$ cat src/rtl/stack_pkg.sv
// stack_pkg: operation and FSM state encodings shared by the operand stack and its decode logic.
package stack_pkg;

    typedef enum logic [2:0] {
        OP_NOP  = 3'b000,
        OP_PUSH = 3'b001,
        OP_POP  = 3'b010,
        OP_POP2 = 3'b011,
        OP_REPL = 3'b100,
        OP_BIN  = 3'b101,
        OP_DUP  = 3'b110,
        OP_SWAP = 3'b111
    } op_e;

    typedef enum logic {
        ST_RUN   = 1'b0,
        ST_ERROR = 1'b1
    } state_e;

endpackage

$ cat src/rtl/stack_regfile.sv
// stack_regfile: DEPTH x REG_BITS storage, two write ports and two async read ports, no reset.
module stack_regfile #(
    parameter int REG_BITS = 32,
    parameter int DEPTH    = 16
) (
    input  logic                       clk,
    input  logic                       we_a,
    input  logic [$clog2(DEPTH)-1:0]   wa_a,
    input  logic [REG_BITS-1:0]        wd_a,
    input  logic                       we_b,
    input  logic [$clog2(DEPTH)-1:0]   wa_b,
    input  logic [REG_BITS-1:0]        wd_b,
    input  logic [$clog2(DEPTH)-1:0]   ra_a,
    output logic [REG_BITS-1:0]        rd_a,
    input  logic [$clog2(DEPTH)-1:0]   ra_b,
    output logic [REG_BITS-1:0]        rd_b
);

    logic [REG_BITS-1:0] mem [DEPTH];

    always_ff @(posedge clk) begin
        if (we_a) mem[wa_a] <= wd_a;
        if (we_b) mem[wa_b] <= wd_b;
    end

    assign rd_a = mem[ra_a];
    assign rd_b = mem[ra_b];

endmodule

$ cat src/rtl/operand_stack.sv
// operand_stack: hardware operand stack with push/pop/binary-op/dup/swap and sticky
// overflow/underflow errors that stall requests until clear_err.
module operand_stack
    import stack_pkg::*;
#(
    parameter int REG_BITS = 32,
    parameter int DEPTH    = 16
) (
    input  logic                       clk,
    input  logic                       rst_n,
    input  logic                       req_valid,
    output logic                       req_ready,
    input  logic [2:0]                 req_op,
    input  logic [REG_BITS-1:0]        req_data,
    output logic [REG_BITS-1:0]        top,
    output logic [REG_BITS-1:0]        next,
    output logic [$clog2(DEPTH):0]     count,
    output logic                       full,
    output logic                       empty,
    output logic                       overflow,
    output logic                       underflow,
    input  logic                       clear_err
);

    localparam int AW = $clog2(DEPTH);
    localparam int CW = AW + 1;

    logic [CW-1:0]       count_q, count_d;
    state_e              state_q, state_d;
    logic                ovf_q, ovf_d, unf_q, unf_d;
    logic [AW-1:0]       push_idx, top_idx, next_idx, wa_a, wa_b;
    logic [REG_BITS-1:0] rd_top, rd_next, wd_a, wd_b;
    logic                we_a, we_b, fire, under, over;
    op_e                 op;

    always_comb begin
        op        = op_e'(req_op);
        push_idx  = count_q[AW-1:0];
        top_idx   = push_idx - AW'(1);
        next_idx  = push_idx - AW'(2);
        req_ready = state_q == ST_RUN;
        fire      = req_valid && req_ready;
        under     = ((op inside {OP_POP, OP_REPL, OP_DUP}) && count_q < CW'(1)) ||
                    ((op inside {OP_POP2, OP_BIN, OP_SWAP}) && count_q < CW'(2));
        over      = (op inside {OP_PUSH, OP_DUP}) && count_q == CW'(DEPTH);
        count_d   = count_q;
        state_d   = state_q;
        ovf_d     = ovf_q;
        unf_d     = unf_q;
        we_a      = 1'b0;
        we_b      = 1'b0;
        wa_a      = push_idx;
        wd_a      = req_data;
        wa_b      = next_idx;
        wd_b      = rd_top;
        if (state_q == ST_ERROR) begin
            if (clear_err) begin
                state_d = ST_RUN;
                ovf_d   = 1'b0;
                unf_d   = 1'b0;
            end
        end else if (fire && (under || over)) begin
            state_d = ST_ERROR;
            ovf_d   = ovf_q || over;
            unf_d   = unf_q || under;
        end else if (fire) begin
            case (op)
                OP_PUSH: begin
                    we_a    = 1'b1;
                    count_d = count_q + CW'(1);
                end
                OP_POP:  count_d = count_q - CW'(1);
                OP_POP2: count_d = count_q - CW'(2);
                OP_REPL: begin
                    we_a = 1'b1;
                    wa_a = top_idx;
                end
                OP_BIN: begin
                    we_a    = 1'b1;
                    wa_a    = next_idx;
                    count_d = count_q - CW'(1);
                end
                OP_DUP: begin
                    we_a    = 1'b1;
                    wd_a    = rd_top;
                    count_d = count_q + CW'(1);
                end
                OP_SWAP: begin
                    we_a = 1'b1;
                    wa_a = top_idx;
                    wd_a = rd_next;
                    we_b = 1'b1;
                end
                default: ;
            endcase
        end
    end

    always_ff @(posedge clk or negedge rst_n) begin
        if (!rst_n) begin
            count_q <= '0;
            state_q <= ST_RUN;
            ovf_q   <= 1'b0;
            unf_q   <= 1'b0;
        end else begin
            count_q <= count_d;
            state_q <= state_d;
            ovf_q   <= ovf_d;
            unf_q   <= unf_d;
        end
    end

    // Writes are gated by rst_n so an edge during reset cannot touch the unreset storage.
    stack_regfile #(.REG_BITS(REG_BITS), .DEPTH(DEPTH)) u_regfile (
        .clk  (clk),
        .we_a (we_a && rst_n),
        .wa_a (wa_a),
        .wd_a (wd_a),
        .we_b (we_b && rst_n),
        .wa_b (wa_b),
        .wd_b (wd_b),
        .ra_a (top_idx),
        .rd_a (rd_top),
        .ra_b (next_idx),
        .rd_b (rd_next)
    );

    assign top       = count_q == '0 ? '0 : rd_top;
    assign next      = count_q < CW'(2) ? '0 : rd_next;
    assign count     = count_q;
    assign full      = count_q == CW'(DEPTH);
    assign empty     = count_q == '0;
    assign overflow  = ovf_q;
    assign underflow = unf_q;

endmodule
$ cat config.mk
export PLATFORM = ihp-sg13g2
export DESIGN_NAME = operand_stack
export DESIGN_NICKNAME = d
export VERILOG_FILES = /design/src/rtl/stack_pkg.sv /design/src/rtl/stack_regfile.sv /design/src/rtl/operand_stack.sv
export SDC_FILE = /design/constraint.sdc
export NUM_CORES = 1
export LEC_CHECK = 0
export ABC_AREA = 1
export BUFFER_PORTS_ARGS = -buffer_cell sg13g2_buf_4
export CORE_ASPECT_RATIO = 1.2
export CORE_MARGIN = 24
export CORE_UTILIZATION = 60
export DETAILED_ROUTE_END_ITERATION = 8
export GPL_TIMING_DRIVEN = 1
export PLACE_DENSITY = 0.85
export SETUP_SLACK_MARGIN = 0.1
export SYNTH_ARGS = -nofsm -noshare
export SYNTH_HDL_FRONTEND = slang
export SYNTH_SLANG_ARGS = --single-unit
$ cat constraint.sdc
create_clock -name clk -period 4.8 [get_ports clk]
set_clock_uncertainty 0.2 [all_clocks]
set_input_delay 0.24 -clock clk [delete_from_list [all_inputs] [get_ports clk]]
set_output_delay 0.24 -clock clk [all_outputs]
set_load 0.02 [all_outputs]
==> flow_metrics.env, run 1 <==
export IMPL_core_area_mm2=0.106
export IMPL_route_vias_total=40700
export IMPL_hold_violations=0
export IMPL_die_area_mm2=0.141
export IMPL_powerDensity_mw_per_mm2=310
export IMPL_wl_per_cell_um=35.5
export IMPL_drcViolationCount=0
export IMPL_period_share_pct=78.6
export IMPL_crit_family="buffers and inverters"
export IMPL_drv_cap=0
export IMPL_antenna_left=0
export IMPL_violations="fanout limit"
export IMPL_grt_pass1_vias=36000
export IMPL_cts_sinks=520
export IMPL_r2r_end="u_regfile.mem[4][25]"
export IMPL_cts_inserted_buffers=82
export IMPL_rows=94
export IMPL_ir_worst_vdd_uv=17400
export IMPL_drt_total_wl_mm=208
export IMPL_ctsHoldBuffers=8
export IMPL_design_area_mm2=0.0721
export IMPL_finalCriticalPeriod_ns=3.77
export IMPL_avgViaCountPerCell=6.94
export IMPL_syn_area_mm2=0.0643
export IMPL_gp_routability_congestion=0.583
export IMPL_r2r_start="count[0]"
export IMPL_hold_path_end="u_regfile.mem[3][22]"
export IMPL_area_delta_synth_final_pct=12.1
export IMPL_antenna_cells=0
export IMPL_clk_pin_slew_ns=0.03
export IMPL_seq_area_mm2=0.0255
export IMPL_start_kind="flip-flop"
export IMPL_worstPathCellList="buf_1 -> inv_1 -> nor2_1 -> buf_1 -> buf_1 -> buf_1 -> nand2_1 -> o21ai_1 -> nor2_1 -> nand2_1 -> nand3_1 -> nand2_1 -> buf_1 -> inv_1 -> nor2_1 -> buf_4"
export IMPL_worst_r2r_setup_slack_ns=1.27
export IMPL_grt_ovfl_total=0
export IMPL_tap_cells=0
export IMPL_hpwlAfterDp_mm=153
export IMPL_clock_latency_ns=0.34
export IMPL_worst_pin_slew_ns=1.08
export IMPL_die_h_um=407
export IMPL_rsz0062_at_grt="false"
export IMPL_end_kind="output port"
export IMPL_cp_max_fo=8
export IMPL_critPathMaxStageDelay_ns=0.57
export IMPL_synth_cell_types=27
export IMPL_cts_resized=0
export IMPL_synth_warnings=1
export IMPL_status="finished with violations"
export IMPL_initial_utilization_pct=60.6
export IMPL_arrival_ns=3.33
export IMPL_drive_gt1_share_pct=5.12
export IMPL_power_mw=22.4
export IMPL_root_buffer="buf_16"
export IMPL_worst_setup_path_type="flip-flop to output port"
export IMPL_worstRegToRegCells=18
export IMPL_dr_first_iter_drc_count=4765
export IMPL_netlist_instances=5052
export IMPL_nNetsFinal=5881
export IMPL_die_x_um=347
export IMPL_mostFrequentLayoutCells="1935 x nand2_1, 690 x nand3_1, 577 x buf_1"
export IMPL_place_area_mm2=0.0676
export IMPL_power_leakage_nw=2500
export IMPL_pin_count=113
export IMPL_worstHoldStart="req_data[22]"
export IMPL_setup_viol=0
export IMPL_ys_seq_area_share_pct=39.6
export IMPL_grt_start_max_net_pins=17
export IMPL_syn_area_per_cell_um2=12.7
export IMPL_slew_headroom_pct=56.8
export IMPL_tns_ns=0
export IMPL_ys_seq_elements=520
export IMPL_layout_commonest_cell="nand2_1"
export IMPL_io_buffer_count=112
export IMPL_hp_class="primary input to flip-flop"
export IMPL_cts_max_level=4
export IMPL_multi_input_area_mm2=0.0314
export IMPL_drt_pass1_iterations=5
export IMPL_cts_tree="built"
export IMPL_cp_required_ns=4.36
export IMPL_antenna_found_initial=0
export IMPL_fmax_mhz=265
export IMPL_fanout_violations=1
export IMPL_grt_pass1_wl_mm=295
export IMPL_holdPathStages=5
export IMPL_track_usage_pct=18.5
export IMPL_cts_buffer_depth=3
export IMPL_critPathBufInv=8
export IMPL_fillerInstances=5370
export IMPL_slew_viol_final=0
export IMPL_crit_top_cell="buf_1"
export IMPL_cts_setup_buffers=0
export IMPL_cp_slowest_cell="nor2_1"
worst min-delay path: cells and delay by family:
kind,cells,cell delay [ns]
buf+inv,1,0.06
simple gates,4,0.24
area by class of cell:
class                      instances  share of cell area, %
sequential                       520                   35.3
inverter                         191                   1.61
timing repair buffer             700                   8.29
clock buffer                      97                   6.10
tie                              512                   5.15
multi-input combinational       3835                   43.5
flip-flops by register name, indices dropped and copies added (netlist names):
signal,count
u_regfile.mem,512
count,5
overflow,1
state_q,1
underflow,1
logic make-up (layout without fill, tap and decap cells):
family | Yosys count | in the layout | share of synthesized area (%)
compound gates | 765 | 765 | 11.7
buf+inv | 696 | 988 | 11.6
other cells | 1 | 512 | 0.0113
flops | 520 | 520 | 39.6
xor+xnor | 4 | 4 | 0.0903
simple gates | 3066 | 3066 | 37.0
worst max-delay path by stage:
stage / from / endpoint / slack (ns) / cells past startpoint
finish: count[0] / top[8] / 1.03 / 16
floorplan: count[1] / u_regfile.mem[7][19] / 2.80 / 20
global route: count[0] / top[8] / 0.83 / 16
CTS: count[0] / top[8] / 1.07 / 16
detailed placement: count[0] / u_regfile.mem[3][10] / 1.46 / 20
global placement: count[0] / u_regfile.mem[3][10] / 1.48 / 20
report_power, final:
group	internal, mW	total, mW	switching (mW)
clock network	2.93	4.42	1.49
logic	2.62	9.01	6.39
registers	8.02	8.92	0.898
stage by stage:
step	hold slack, ns	worst slack [ns]	utilization (%)	cells
after global routing	0.0170	0.831	68.0	5855
final	0.0486	1.03	68.0	5855
after global placement	0.0830	1.48	63.7	5750
after CTS	0.00309	1.07	68.0	5855
after detailed placement	0.0914	1.46	63.7	5750
after floorplan	0.0701	2.80	-	5563
Yosys cell counts, drive strengths merged:
cell	n	area, um2
nor2b	12	109
dfrbpq	520	25500
xnor2	4	58.1
nand2	1967	14400
a21o	1	12.7
nor2	379	2830
nor3	14	149
inv	191	1160
a22oi	317	3440
o21ai	110	998
buf	505	6290
tiehi	1	7.26
a21oi	337	3060
nand2b	3	27.2
nand3b	1	12.7
nand3	690	6260
layer usage:
layer,wire length [um],up-vias,track usage [%]
Metal5,3870,-,0.622
Metal4,34200,322,3.86
Metal1,-,18000,-
Metal3,91300,4103,29.6
Metal2,78200,18200,41.5
Note: power is estimated with default switching activity, not from simulation.
==> inputs of run 2 (changes only) <==
Clock period 4.8 ns to 3.88 ns, I/O delays scaled along.
==> run 2 against run 1 <==
  * The run still ends with fanout limit unresolved
  * Core utilization up 0.48 points
  * Register-to-register slack worse by 0.77 ns
  * Sequential power rose by 23%
  * Cell count rose by 0.80%
  * Flip-flop and latch count stayed put
  * Wire length shrank 0.37%
  * Die area stayed put
  * Sequential share of layout area decreased by 0.25 points
  * Clock power up 23%
  * Via count shrank 0.53%
==> flow_metrics.env, run 2 (synthesis gave the netlist of run 1 again) <==
export IMPL_die_area_mm2=0.141
export IMPL_worst_setup_path_type="flip-flop to output port"
export IMPL_mostFrequentLayoutCells="1935 x nand2_1, 690 x nand3_1, 592 x buf_1"
export IMPL_setup_worst_path_start="count[1]"
export IMPL_nNetsFinal=5928
export IMPL_violations="fanout limit"
export IMPL_tns_ns=0
export IMPL_wl_per_cell_um=35.0
export IMPL_worstRegToRegCells=20
export IMPL_r2r_end="u_regfile.mem[15][8]"
export IMPL_drt_pass1_iterations=5
export IMPL_clock_latency_ns=0.33
export IMPL_antenna_found_initial=0
export IMPL_cts_tree="built"
export IMPL_antenna_cells=0
export IMPL_layout_commonest_cell="nand2_1"
export IMPL_fanout_violations=1
export IMPL_cp_required_ns=3.49
export IMPL_cts_buffer_depth=3
export IMPL_die_h_um=407
export IMPL_drive_gt1_share_pct=5.39
export IMPL_dr_first_iter_drc_count=5069
export IMPL_period_share_pct=90.0
export IMPL_pin_count=113
export IMPL_grt_start_max_net_pins=17
export IMPL_drv_cap=0
export IMPL_worst_r2r_setup_slack_ns=0.50
export IMPL_initial_utilization_pct=60.6
export IMPL_cts_inserted_buffers=82
export IMPL_antenna_left=0
export IMPL_regMostFlops="u_regfile.mem"
export IMPL_grt_pass1_wl_mm=296
export IMPL_setup_viol=0
export IMPL_cts_sinks=520
export IMPL_hold_violations=0
export IMPL_clk_pin_slew_ns=0.02
export IMPL_crit_end="top[22]"
export IMPL_worst_pin_slew_ns=0.923
export IMPL_status="finished with violations"
export IMPL_place_area_mm2=0.0678
export IMPL_swShare_pct=39.2
export IMPL_tap_cells=0
export IMPL_start_kind="flip-flop"
export IMPL_design_area_mm2=0.0726
export IMPL_r2r_start="count[0]"
export IMPL_slew_headroom_pct=63.2
export IMPL_internal_power_mw=16.9
export IMPL_p_sw_mw=10.9
export IMPL_end_kind="output port"
export IMPL_track_usage_pct=18.6
export IMPL_die_x_um=347
export IMPL_drt_total_wl_mm=207
export IMPL_rsz0062_at_grt="false"
export IMPL_largest_reg_flops=512
export IMPL_hp_class="primary input to flip-flop"
export IMPL_grt_ovfl_total=0
export IMPL_drcViolationCount=0
export IMPL_fmax_mhz=286
export IMPL_ir_worst_vdd_uv=14400
export IMPL_cts_max_level=4
export IMPL_power_leakage_nw=2480
export IMPL_p_clk_share_pct=19.6
export IMPL_finalCriticalPeriod_ns=3.49
export IMPL_core_area_mm2=0.106
export IMPL_root_buffer="buf_16"
export IMPL_io_buffer_count=112
export IMPL_pwr_share_comb_pct=40.6
export IMPL_fillerInstances=5339
export IMPL_route_vias_total=40400
export IMPL_area_delta_synth_final_pct=12.9
export IMPL_pwr_share_seq_pct=39.8
export IMPL_slew_viol_final=0
export IMPL_rows=94
export IMPL_avgViaCountPerCell=6.85
export IMPL_cts_setup_buffers=0
export IMPL_grt_pass1_vias=36100
export IMPL_powerDensity_mw_per_mm2=382
export IMPL_cp_max_fo=8
export IMPL_hpwlAfterDp_mm=154
export IMPL_arrival_ns=3.10
export IMPL_gp_routability_congestion=0.580
==> run 2: how the worst min path moves through the flow <==
stage	start	to	slack (ns)	cells past startpoint
2_1_floorplan	clear_err	state_q	0.07	1
3_3_place_gp	u_regfile.mem[13][15]	u_regfile.mem[13][15]	0.08	2
3_5_place_dp	u_regfile.mem[9][15]	u_regfile.mem[9][15]	0.09	2
4_1_cts	req_op[1]	underflow	0.006	5
5_1_grt	req_data[22]	u_regfile.mem[0][22]	0.02	5
6_report	req_op[1]	underflow	0.06	5
==> run 2: final cells by class <==
type | instances | area (um2) | area share [%]
tie cells | 512 | 3720 | 5.12
clock buffers | 97 | 4400 | 6.06
inverters | 191 | 1160 | 1.60
multi-input cells | 3835 | 31400 | 43.2
flip-flops and latches | 520 | 25500 | 35.1
repair buffers | 747 | 6480 | 8.93
==> run 2: per-layer routing <==
metal	routed length [um]	share of wire (%)	up-vias	track usage, %
Metal2	78900	38	18000	41.5
Metal3	92000	44	4078	29.9
Metal1	-	-	18100	-
Metal5	3170	1.5	-	0.478
Metal4	32700	16	288	3.84
==> run 2: timing repair <==
item                      in CTS  in global routing
resized for setup              0                  0
hold endpoints to repair      43                  0
hold buffers                  22                  0
==> run 2: worst max-delay path, cell delays in order, from the launching register on <==
cell	delay [ns]
dfrbpq_1	0.19
buf_1	0.16
nor2_2	0.15
buf_1	0.19
buf_1	0.17
buf_1	0.24
buf_1	0.19
buf_1	0.18
buf_1	0.19
buf_1	0.17
buf_1	0.18
nand2_1	0.08
o21ai_1	0.05
nor2_1	0.05
nand2_1	0.05
nand3_1	0.11
nand2_1	0.09
inv_1	0.12
nor2_1	0.08
buf_4	0.13
==> run 2: through the flow <==
| step | instances | hold WS [ns] | utilization, % | setup WS, ns | total power, mW |
|---|---|---|---|---|---|
| 2_1_floorplan | 5563 | 0.0678 | - | 1.88 | 18.1 |
| 3_3_place_gp | 5783 | 0.0833 | 63.9 | 0.611 | 21.5 |
| 3_5_place_dp | 5783 | 0.0877 | 63.9 | 0.531 | 21.8 |
| 4_1_cts | 5902 | 0.00561 | 68.4 | 0.411 | 27.2 |
| 5_1_grt | 5902 | 0.0223 | 68.4 | 0.105 | 28.8 |
| 6_report | 5902 | 0.0617 | 68.4 | 0.388 | 27.8 |
==> run 2: power by group through the flow <==
stage | combinational (mW) | sequential (mW) | clock, mW
finish | 11.3 | 11.0 | 5.44
global route | 12.1 | 11.1 | 5.56
CTS | 10.9 | 11.0 | 5.37
detailed placement | 10.8 | 11.0 | 0
global placement | 10.6 | 11.0 | 0
floorplan | 7.43 | 10.6 | 0
==> inputs of run 3 (changes only) <==
Settings changed: HOLD_SLACK_MARGIN set to 0.15.
==> run 3 against run 2 <==
  * The flow still finishes with violations (fanout limit)
  * Die area is the same
  * Fmax shrank 2.8%
  * Hold slack gained 0.082 ns
  * Non-clock buffer count grew 316
  * Combinational power grew 13%
  * Wire length grew 5.7%
  * Global-route usage grew 1.0 points
  * Critical endpoint is now u_regfile.mem[0][30]
==> flow_metrics.env, run 3 (synthesis gave the netlist of run 1 again) <==
export IMPL_initial_utilization_pct=60.6
export IMPL_cts_sinks=520
export IMPL_rows=94
export IMPL_core_area_mm2=0.106
export IMPL_drive_gt1_share_pct=5.18
export IMPL_hpwlAfterDp_mm=154
export IMPL_period_share_pct=92.6
export IMPL_drt_total_wl_mm=219
export IMPL_grt_ovfl_total=0
export IMPL_hp_class="flip-flop to flip-flop"
export IMPL_cp_max_fo=8
export IMPL_arrival_ns=3.61
export IMPL_tap_cells=0
export IMPL_io_buffer_count=112
export IMPL_clock_latency_ns=0.34
export IMPL_regMostFlops="u_regfile.mem"
export IMPL_grt_pass1_vias=38600
export IMPL_die_x_um=347
export IMPL_root_buffer="buf_16"
export IMPL_rsz0062_at_grt="false"
export IMPL_cp_required_ns=3.90
export IMPL_fmax_mhz=278
export IMPL_fanout_violations=1
export IMPL_antenna_left=0
export IMPL_track_usage_pct=19.6
export IMPL_layout_setup_ws_ns=0.288
export IMPL_hold_violations=0
export IMPL_area_delta_synth_final_pct=20.9
export IMPL_start_kind="flip-flop"
export IMPL_cts_max_level=4
export IMPL_tns_ns=0
export IMPL_dr_first_iter_drc_count=5554
export IMPL_power_leakage_nw=2310
export IMPL_place_ws_ns=0.531
export IMPL_end_kind="flip-flop"
export IMPL_grt_pass1_wl_mm=315
export IMPL_layout_commonest_cell="nand2_1"
export IMPL_drv_cap=0
export IMPL_die_h_um=407
export IMPL_pin_count=113
export IMPL_drt_pass1_iterations=6
export IMPL_die_area_mm2=0.141
export IMPL_worst_pin_slew_ns=0.910
export IMPL_status="finished with violations"
export IMPL_wl_metal2_mm=80.9
export IMPL_cts_tree="built"
export IMPL_antenna_cells=0
export IMPL_wl_per_cell_um=35.2
export IMPL_post_route_util_pct=73.3
export IMPL_clk_pin_slew_ns=0.03
export IMPL_route_vias_total=42900
export IMPL_slew_headroom_pct=63.7
export IMPL_setup_viol=0
export IMPL_slew_viol_final=0
export IMPL_largest_reg_flops=512
export IMPL_fillerInstances=4796
export IMPL_antenna_found_initial=0
export IMPL_cts_buffer_depth=3
export IMPL_mostFrequentLayoutCells="1934 x nand2_1, 690 x nand3_1, 592 x buf_1"
export IMPL_metal3WireLength_mm=93.9
export IMPL_gp_routability_congestion=0.580
export IMPL_grt_start_max_net_pins=17
export IMPL_finalCriticalPeriod_ns=3.59
export IMPL_worst_setup_path_type="flip-flop to flip-flop"
export IMPL_cts_inserted_buffers=82
export IMPL_drcViolationCount=0
export IMPL_nNetsFinal=6244
export IMPL_violations="fanout limit"
export IMPL_powerDensity_mw_per_mm2=376
export IMPL_routed_wl_metal4_mm=39.1
export IMPL_avgViaCountPerCell=6.90
export IMPL_ir_worst_vdd_uv=13600
run 3: what timing repair did:
action | 4_1_cts | 5_1_grt
endpoints found under the setup margin | 0 | 13
endpoints found under the hold margin | 389 | 0
resized for setup | 0 | 3
setup buffers | 0 | 2
hold buffers | 336 | 0
run 3: metrics by stage:
step / power (mW) / area [um2] / hold WS [ns] / std cells
after floorplan: 18.1 / 68000 / 0.0678 / 5563
after global placement: 21.5 / 67800 / 0.0833 / 5783
after detailed placement: 21.8 / 67800 / 0.0877 / 5783
after CTS: 28.4 / 77700 / 0.150 / 6216
after global routing: 30.2 / 77800 / 0.167 / 6218
final: 29.3 / 77800 / 0.144 / 6218
run 3: critical path: stages (launching register included):
cell	delay (ns)
dfrbpq_1	0.19
buf_1	0.16
nor2_2	0.15
buf_1	0.19
xnor2_1	0.26
o21ai_1	0.18
nand2_1	0.08
nand2b_1	0.11
nand2_1	0.12
nand3_1	0.11
nor2_2	0.15
nor2_1	0.61
buf_1	0.42
nand2_1	0.13
nand3_1	0.05
dlygate4sd3_1	0.36
run 3: area by class of cell:
cell class / instances / area, um2 / share of cell area [%]
multi-input combinational: 3835 / 31400 / 40.3
sequential: 520 / 25500 / 32.8
timing repair buffer: 1063 / 11600 / 15.0
clock buffer: 97 / 4400 / 5.66
tie: 512 / 3720 / 4.78
inverter: 191 / 1160 / 1.49
run 3: metal layers:
layer	up-vias	GRT usage (%)	part of all wire, %
Metal1	18700	-	-
Metal2	19100	43.7	37
Metal3	4626	30.6	43
Metal4	419	5.23	18
Metal5	-	0.704	2.2
run 3: worst paths after layout:
kind	end	start	depth (start not counted)	slack [ns]
max in group asynchronous	count[1]	rst_n	3	3.00
setup / recovery	u_regfile.mem[0][30]	count[1]	15	0.29
hold / removal	u_regfile.mem[12][22]	u_regfile.mem[12][22]	2	0.14
min in group asynchronous	overflow	rst_n	3	0.46
setup reg to reg	u_regfile.mem[0][30]	count[1]	15	0.29
hold reg to reg	u_regfile.mem[12][22]	u_regfile.mem[12][22]	2	0.14
run 3: report_power, final:
part	switching [mW]	total, mW	internal, mW
Clock	1.83	5.46	3.63
Sequential	1.07	11.0	9.93
Combinational	8.37	12.8	4.43
